--- src/rtl/sim_pkg.sv ---
// Shared types and defaults for the simulation watchdog.
package sim_pkg;

  typedef enum logic [2:0] {
    END_NONE       = 3'd0,
    END_PASS       = 3'd1,
    END_FAIL       = 3'd2,
    END_TMO_GLOBAL = 3'd3,
    END_TMO_HB     = 3'd4
  } end_code_t;

  typedef enum logic [1:0] {
    ST_RUN    = 2'd0,
    ST_REPORT = 2'd1,
    ST_HALT   = 2'd2
  } wd_state_t;

  localparam int unsigned DEF_TIMEOUT_CYCLES = 100000;
  localparam int unsigned DEF_HB_TIMEOUT     = 1000;

endpackage

--- src/rtl/sat_counter.sv ---
// Saturating up-counter with synchronous clear (clear wins over enable).
module sat_counter #(
  parameter int unsigned          WIDTH = 8,
  parameter logic [WIDTH-1:0]     MAX   = '1
) (
  input  logic             clk,
  input  logic             rst,
  input  logic             clr,
  input  logic             en,
  output logic [WIDTH-1:0] cnt
);

  logic [WIDTH-1:0] cnt_q;
  logic [WIDTH-1:0] cnt_d;

  always_comb begin
    cnt_d = cnt_q;
    if (clr) begin
      cnt_d = '0;
    end else if (en && (cnt_q != MAX)) begin
      cnt_d = cnt_q + WIDTH'(1);
    end
  end

  always_ff @(posedge clk) begin
    if (rst) begin
      cnt_q <= '0;
    end else begin
      cnt_q <= cnt_d;
    end
  end

  assign cnt = cnt_q;

endmodule

--- src/rtl/sim_watchdog.sv ---
// Simulation watchdog: ends a test on DUT completion, global timeout or heartbeat loss.
// Heartbeat supervision is compiled in only when SIM_WATCHDOG_HB_EN is defined.
module sim_watchdog
  import sim_pkg::*;
#(
  parameter int unsigned TIMEOUT_CYCLES = DEF_TIMEOUT_CYCLES,
  parameter int unsigned HB_TIMEOUT     = DEF_HB_TIMEOUT,
  parameter int unsigned CNT_W          = 32
) (
  input  logic             clk,
  input  logic             rst,
  input  logic             hb,
  input  logic             done_vld,
  input  logic             done_pass,
  output logic             end_vld,
  input  logic             end_ack,
  output logic [2:0]       end_code,
  output logic [CNT_W-1:0] cycle_cnt
);

  localparam logic [CNT_W-1:0] GLOBAL_LAST = CNT_W'(TIMEOUT_CYCLES - 1);

  wd_state_t        state_q, state_d;
  end_code_t        end_code_q, end_code_d;
  logic [CNT_W-1:0] cyc;
  logic             in_run;
  logic             run_adv;
  logic             hb_tmo;

  assign in_run = (state_q == ST_RUN);

  // Counters only advance in RUN cycles that do not end the run, so the
  // reported count is the value seen in the decisive cycle.
  assign run_adv = in_run && (state_d == ST_RUN);

  sat_counter #(
    .WIDTH (CNT_W)
  ) u_cycle_cnt (
    .clk (clk),
    .rst (rst),
    .clr (1'b0),
    .en  (run_adv),
    .cnt (cyc)
  );

`ifdef SIM_WATCHDOG_HB_EN
  localparam int unsigned     HB_W    = $clog2(HB_TIMEOUT);
  localparam logic [HB_W-1:0] HB_LAST = HB_W'(HB_TIMEOUT - 1);

  logic [HB_W-1:0] hb_cnt;

  sat_counter #(
    .WIDTH (HB_W),
    .MAX   (HB_LAST)
  ) u_hb_cnt (
    .clk (clk),
    .rst (rst),
    .clr (in_run && hb),
    .en  (run_adv),
    .cnt (hb_cnt)
  );

  assign hb_tmo = (hb_cnt == HB_LAST) && !hb;
`else
  logic hb_unused;

  assign hb_unused = hb;
  assign hb_tmo    = 1'b0;
`endif

  always_comb begin
    state_d    = state_q;
    end_code_d = end_code_q;
    case (state_q)
      ST_RUN: begin
        if (done_vld) begin
          end_code_d = done_pass ? END_PASS : END_FAIL;
          state_d    = ST_REPORT;
        end else if (cyc == GLOBAL_LAST) begin
          end_code_d = END_TMO_GLOBAL;
          state_d    = ST_REPORT;
        end else if (hb_tmo) begin
          end_code_d = END_TMO_HB;
          state_d    = ST_REPORT;
        end
      end
      ST_REPORT: begin
        if (end_ack) begin
          state_d = ST_HALT;
        end
      end
      ST_HALT: begin
        state_d = ST_HALT;
      end
      default: begin
        state_d = ST_RUN;
      end
    endcase
  end

  always_ff @(posedge clk) begin
    if (rst) begin
      state_q    <= ST_RUN;
      end_code_q <= END_NONE;
    end else begin
      state_q    <= state_d;
      end_code_q <= end_code_d;
    end
  end

  assign end_vld   = (state_q == ST_REPORT);
  assign end_code  = end_code_q;
  assign cycle_cnt = cyc;

endmodule
--- config.mk ---
export PLATFORM = ihp-sg13g2
export DESIGN_NAME = sim_watchdog
export DESIGN_NICKNAME = d
export VERILOG_FILES = /design/src/rtl/sim_pkg.sv /design/src/rtl/sat_counter.sv /design/src/rtl/sim_watchdog.sv
export SDC_FILE = /design/constraint.sdc
export NUM_CORES = 1
export LEC_CHECK = 0
export ABC_CLOCK_PERIOD_IN_PS = 1800
export BUFFER_PORTS_ARGS = -buffer_cell sg13g2_buf_2
export CORE_MARGIN = 18
export CORE_UTILIZATION = 51
export CTS_CLUSTER_DIAMETER = 120
export DETAILED_ROUTE_END_ITERATION = 10
export PLACE_DENSITY = 0.75
export SKIP_LAST_GASP = 1
export SYNTH_ARGS = -nofsm -noshare
export SYNTH_HDL_FRONTEND = slang
export SYNTH_HIERARCHICAL = 1
export SYNTH_SLANG_ARGS = --single-unit
--- constraint.sdc ---
create_clock -name clk -period 1.8 [get_ports clk]
set_clock_uncertainty 0.2 [all_clocks]
set_input_delay 0.09 -clock clk [delete_from_list [all_inputs] [get_ports clk]]
set_output_delay 0.09 -clock clk [all_outputs]
set_load 0.005 [all_outputs]
# Yosys cells after proc, flatten, opt, wreduce, memory -nomap -nowiden
# Index checks and enable logic that the tools add are counted.
# Widths: inputs -> output; s select.
# word_totals
regBits	37
out_inout_bits	36
word_cells	21
# classes
addsub	1
n_eq_ne	4
n_mux	7
n_reduce_logical	6
# op_table
cell	n
$add 32x1->32 const B	1
$eq 32x17->1 const B	1
$ne 32x32->1 const B	1
$mux 2	4
$mux 3	2
$pmux 2 s3	1
$logic_not 2->1	2
$eq 2x1->1 const B	1
$eq 2x2->1 const B	1
$logic_and 1x1->1	2
$reduce_and 2->1	1
$reduce_bool 2->1	1

# Logic depth before layout (Yosys ltp)
# depth
ltp_word	7
depth_mapped	9

# Hierarchy
# The synthesis kept the hierarchy.
# by_module_without_submodules
module	instances	cells_each	area_per_inst_um2
sat_counter	1	207	3278.6
sim_watchdog	1	44	580.6

# Worst setup path after synthesis
# Ideal clock, no wire load.
# synth_timing
path_kind	reg-to-reg
startpoint	register u_cycle_cnt.cnt_q[30], in the netlist u_cycle_cnt/cnt[30]
endpoint	register u_cycle_cnt.cnt_q[17], in the netlist u_cycle_cnt/cnt[17]
t_arrival_ns	1.629
slack_ns	-0.155
stages_incl_launch_ff	10
path_buffers	0
period_less_slack_ns	1.955
cell_sequence	dfrbpq_1 > or4_1 > nor4_2 > nand4_1 > and2_1 > nand4_1 > nor4_2 > o21ai_1 > or3_1 > a21oi_1
# synth_via
elab_chain_len	7
elab_cells_between_ends	8
# synth_lines
item	line	source
from (decl)	sat_counter.sv:13	logic [WIDTH-1:0] cnt_q;
from (signal assigned)	sat_counter.sv:29	cnt_q <= cnt_d;
$eq 32x17->1	sim_watchdog.sv:79	end else if (cyc == GLOBAL_LAST) begin
$mux 2	sim_watchdog.sv:79	
$mux 2	sim_watchdog.sv:76	if (done_vld) begin
$pmux 2 s3	sim_watchdog.sv:74	case (state_q)
$logic_not 2->1	sim_watchdog.sv:34	assign run_adv = in_run && (state_d == ST_RUN);
$logic_and 1x1->1	sim_watchdog.sv:34	
net run_adv	sim_watchdog.sv:27	logic run_adv;
$logic_and 1x1->1	sat_counter.sv:20	end else if (en && (cnt_q != MAX)) begin
# The timed path passes the listed nets, and every way through them passes these cells.
# A chain may end at the register's enable or synchronous reset.

# Final worst setup path
# layout_timing
startpoint	register u_cycle_cnt.cnt_q[31], in the netlist u_cycle_cnt/cnt[31]
endpoint	register u_cycle_cnt.cnt_q[20], in the netlist u_cycle_cnt/cnt[20]
# The elaborated chain is that of the path after synthesis.

==> impl_metrics.yaml <==
status:
  status: "finished with violations"
  violations: "setup timing"
floorplanning:
  ioPinCount: 42
  die-area_sq_um: 15100
  core_sq_um: 7190
  nWellTaps: 0
  initial_core_util: 0.537
  core.rowCount: 22
  die_w_um: 123
  die_h_um: 123
synthesis:
  ys_ff_latch: 36
  synth_most_common_cell: "dfrbpq_1"
  synth_compound_area_frac: 0.126
  synth_top_cell_by_area: "dfrbpq_1"
  syn_inst: 251
  synth_mux_area_frac: 0
  syn_area_sq_um: 3860
  syn-mean-instance-area_sq_um: 15.4
  yosys-top-cells-count: "36 x dfrbpq_1, 28 x a21oi_1, 24 x o21ai_1"
  ys_types: 25
  ys_seq_area_frac: 0.457
  ys.warnings.count: 4
  yosys.area_share.simple: 0.361
  synthTopCellsByArea: "dfrbpq_1 46%, a21oi_1 6.6%, o21ai_1 5.6%, or3_1 4.6%, nand4_1 4.2%"
  synth-xor-area-share: 0.0226
  synth_top_area_frac: 0.457
  synth_ff_type: "dfrbpq_1"
  synth_comb_area_leader: "simple AND/OR/NAND/NOR gates"
worst_hold_path:
  hold_path_depth: 6
  hold_start: "done_vld"
  whs_endpoint: "u_cycle_cnt/cnt[0]"
  hp-class: "input pin to register"
placed_design:
  place_congestion: 0.491
  place_hpwl_um: 6260
  pre_cts_ws_ns: -0.0731
  io_buffers: 39
  placed_area_sq_um: 4810
drt:
  wl_um: 8170
  wl_per_cell_um: 20.3
  ant_nets: 0
  drtIter0Drc: 159
  wl_metal2_um: 4370
  drcViolationCount: 0
  vias_per_cell: 5.53
  firstDrtPassIters: 4
  route.metal4.wl_um: 166
  wl_metal3_um: 3640
  via_count: 2228
final_layout:
  layout-drive-gt1-share: 0.191
  antenna_cells: 0
  nets: 404
  final_util: 0.726
  area_growth_pct: 35.2
  final_cell_area_sq_um: 5220
timing:
  finalCriticalPeriod_ns: 1.86
  period_share: 1.03
  finalWorstSetupSlack_ns: -0.0611
  setup_viol: 10
  slew_headroom: 0.882
  max_slew.worst_pin.slew_ns: 0.296
  fmax_mhz: 537
  hold_violations: 0
  drv_fanout: 0
  slew_viol_final: 0
  rsz0062_at_grt: "true"
  hold_slack_ns: 0.124
pwr:
  leakagePower_nw: 144
  p_int_mw: 1.33
  seqPwrFrac: 0.697
  max-vdd-ir-drop_uv: 2780
  clkPwrFrac: 0.262
  p_comb_frac: 0.041
  p_sw_frac: 0.154
  p_switching_mw: 0.242
  power.density_nw_per_um2: 301
setup_path:
  cp_cell_sequence: "nor4_2 -> and2_1 -> nand4_1 -> and2_2 -> nand4_1 -> buf_1 -> nor4_2 -> buf_2 -> nand3_1 -> or3_1 -> a21oi_1"
  startpoint_type: "register"
  cp_top_family: "simple AND/OR/NAND/NOR gates"
  critical_path.max_stage_delay_ns: 0.25
  r2r_cells: 11
  cp.arrival_ns: 1.76
  crit_slowest_cell: "nand4_1"
  path_buf_inv: 2
  r2r_start: "u_cycle_cnt/cnt[31]"
  worstSetupPathType: "register to register"
  critical_path_peak_fanout: 6
  cp-end-kind: "register"
  worst_r2r_endpoint: "u_cycle_cnt/cnt[20]"
  required_ns: 1.70
  reg2reg_slack_ns: -0.06
grt:
  grt_overflow: 0
  antenna_found_initial: 0
  grt_pass1_wl_um: 12600
  grt_pass1_vias: 2106
  grt_use_total: 0.0734
  grt_max_degree: 9
clock_tree:
  cts_root_buffer: "buf_4"
  clk_latency_ns: 0.23
  htree_num_levels: 3
  clock_path_buffers: 2
  clk_pin_slew_ns: 0.04
  cts_tree: "built"
  cts_sinks: 36
  cts_buffers: 9
job:
  maxCapViolCount: 0
-- power groups by stage --
stage / clock network, mW / registers, mW / logic (mW)
2_1_floorplan: 0 / 1.11 / 0.0310
3_3_place_gp: 0 / 1.11 / 0.0517
3_5_place_dp: 0 / 1.11 / 0.0529
4_1_cts: 0.421 / 1.09 / 0.0629
5_1_grt: 0.454 / 1.09 / 0.0730
6_report: 0.410 / 1.09 / 0.0649
-- flip-flops by register name (all words and copies together) (netlist names) --
register	cells
end_code	2
state_q	2
u_cycle_cnt/cnt	32
-- cell usage in the layout, fill, tap and decap left out, types with 6 or more instances in the layout --
| cell | instances |
|---|---|
| a21oi_1 | 27 |
| and3_1 | 6 |
| and4_1 | 8 |
| buf_1 | 57 |
| buf_2 | 47 |
| buf_4 | 9 |
| dfrbpq_1 | 24 |
| dfrbpq_2 | 12 |
| dlygate4sd3_1 | 7 |
| inv_1 | 13 |
| nand2_1 | 17 |
| nand2b_1 | 6 |
| nand3_1 | 16 |
| nand4_1 | 15 |
| nor2_1 | 22 |
| nor3_1 | 8 |
| nor4_2 | 6 |
| o21ai_1 | 24 |
| or3_1 | 14 |
| tiehi | 36 |
-- how the worst max path moves through the flow --
stage / startpoint / to / slack (ns) / cells past startpoint
floorplan: u_cycle_cnt/cnt[30] / u_cycle_cnt/cnt[15] / -0.03 / 9
global placement: u_cycle_cnt/cnt[31] / u_cycle_cnt/cnt[19] / -0.006 / 9
detailed placement: u_cycle_cnt/cnt[26] / u_cycle_cnt/cnt[25] / -0.07 / 10
CTS: u_cycle_cnt/cnt[31] / u_cycle_cnt/cnt[20] / -0.03 / 11
global route: u_cycle_cnt/cnt[31] / u_cycle_cnt/cnt[30] / -0.19 / 10
finish: u_cycle_cnt/cnt[31] / u_cycle_cnt/cnt[20] / -0.06 / 11
-- cell families after synthesis --
group                  count (synthesis)
buffers and inverters                 17
AO/OA/AOI/OAI                         53
AND/OR/NAND/NOR                      136
flip-flops                            36
other                                  3
XOR/XNOR                               6
-- metrics by stage --
step | total power [mW] | TNS (ns) | std cells
2_1_floorplan | 1.14 | -0.0756 | 287
3_3_place_gp | 1.16 | -0.00621 | 369
3_5_place_dp | 1.16 | -0.422 | 369
4_1_cts | 1.58 | -0.0624 | 397
5_1_grt | 1.62 | -2.21 | 403
6_report | 1.57 | -0.331 | 403
-- per-layer routing --
| layer | global-route usage | vias up | part of all wire |
|---|---|---|---|
| Metal5 | 0 | - | 0 |
| Metal4 | 0 | 0 | 0.020 |
| Metal3 | 0.114 | 33 | 0.44 |
| Metal2 | 0.189 | 992 | 0.53 |
| Metal1 | - | 1203 | - |
-- layout make-up --
| cell class | instances | area [sq um] |
|---|---|---|
| multi-input combinational | 195 | 1990 |
| clock buffer | 12 | 152 |
| sequential | 36 | 1790 |
| tie | 39 | 283 |
| clock inverter | 4 | 21.8 |
| fill | 366 | 1970 |
| inverter | 9 | 49.0 |
| timing repair buffer | 108 | 933 |
-- timing repair --
item | CTS | global route
resized for setup | 3 | 4
endpoints found under the setup margin | 15 | 21
setup buffers | 5 | 6
hold endpoints to repair | 7 | 0
hold buffers | 7 | 0
pin swaps | 2 | 12
-- worst min-delay path: stages --
cell	delay (ns)
buf_2	0.06
nor3_1	0.04
and2_2	0.09
buf_1	0.11
nand2b_1	0.06
a21oi_1	0.06
No activity file was read; power rests on OpenSTA's default activity.
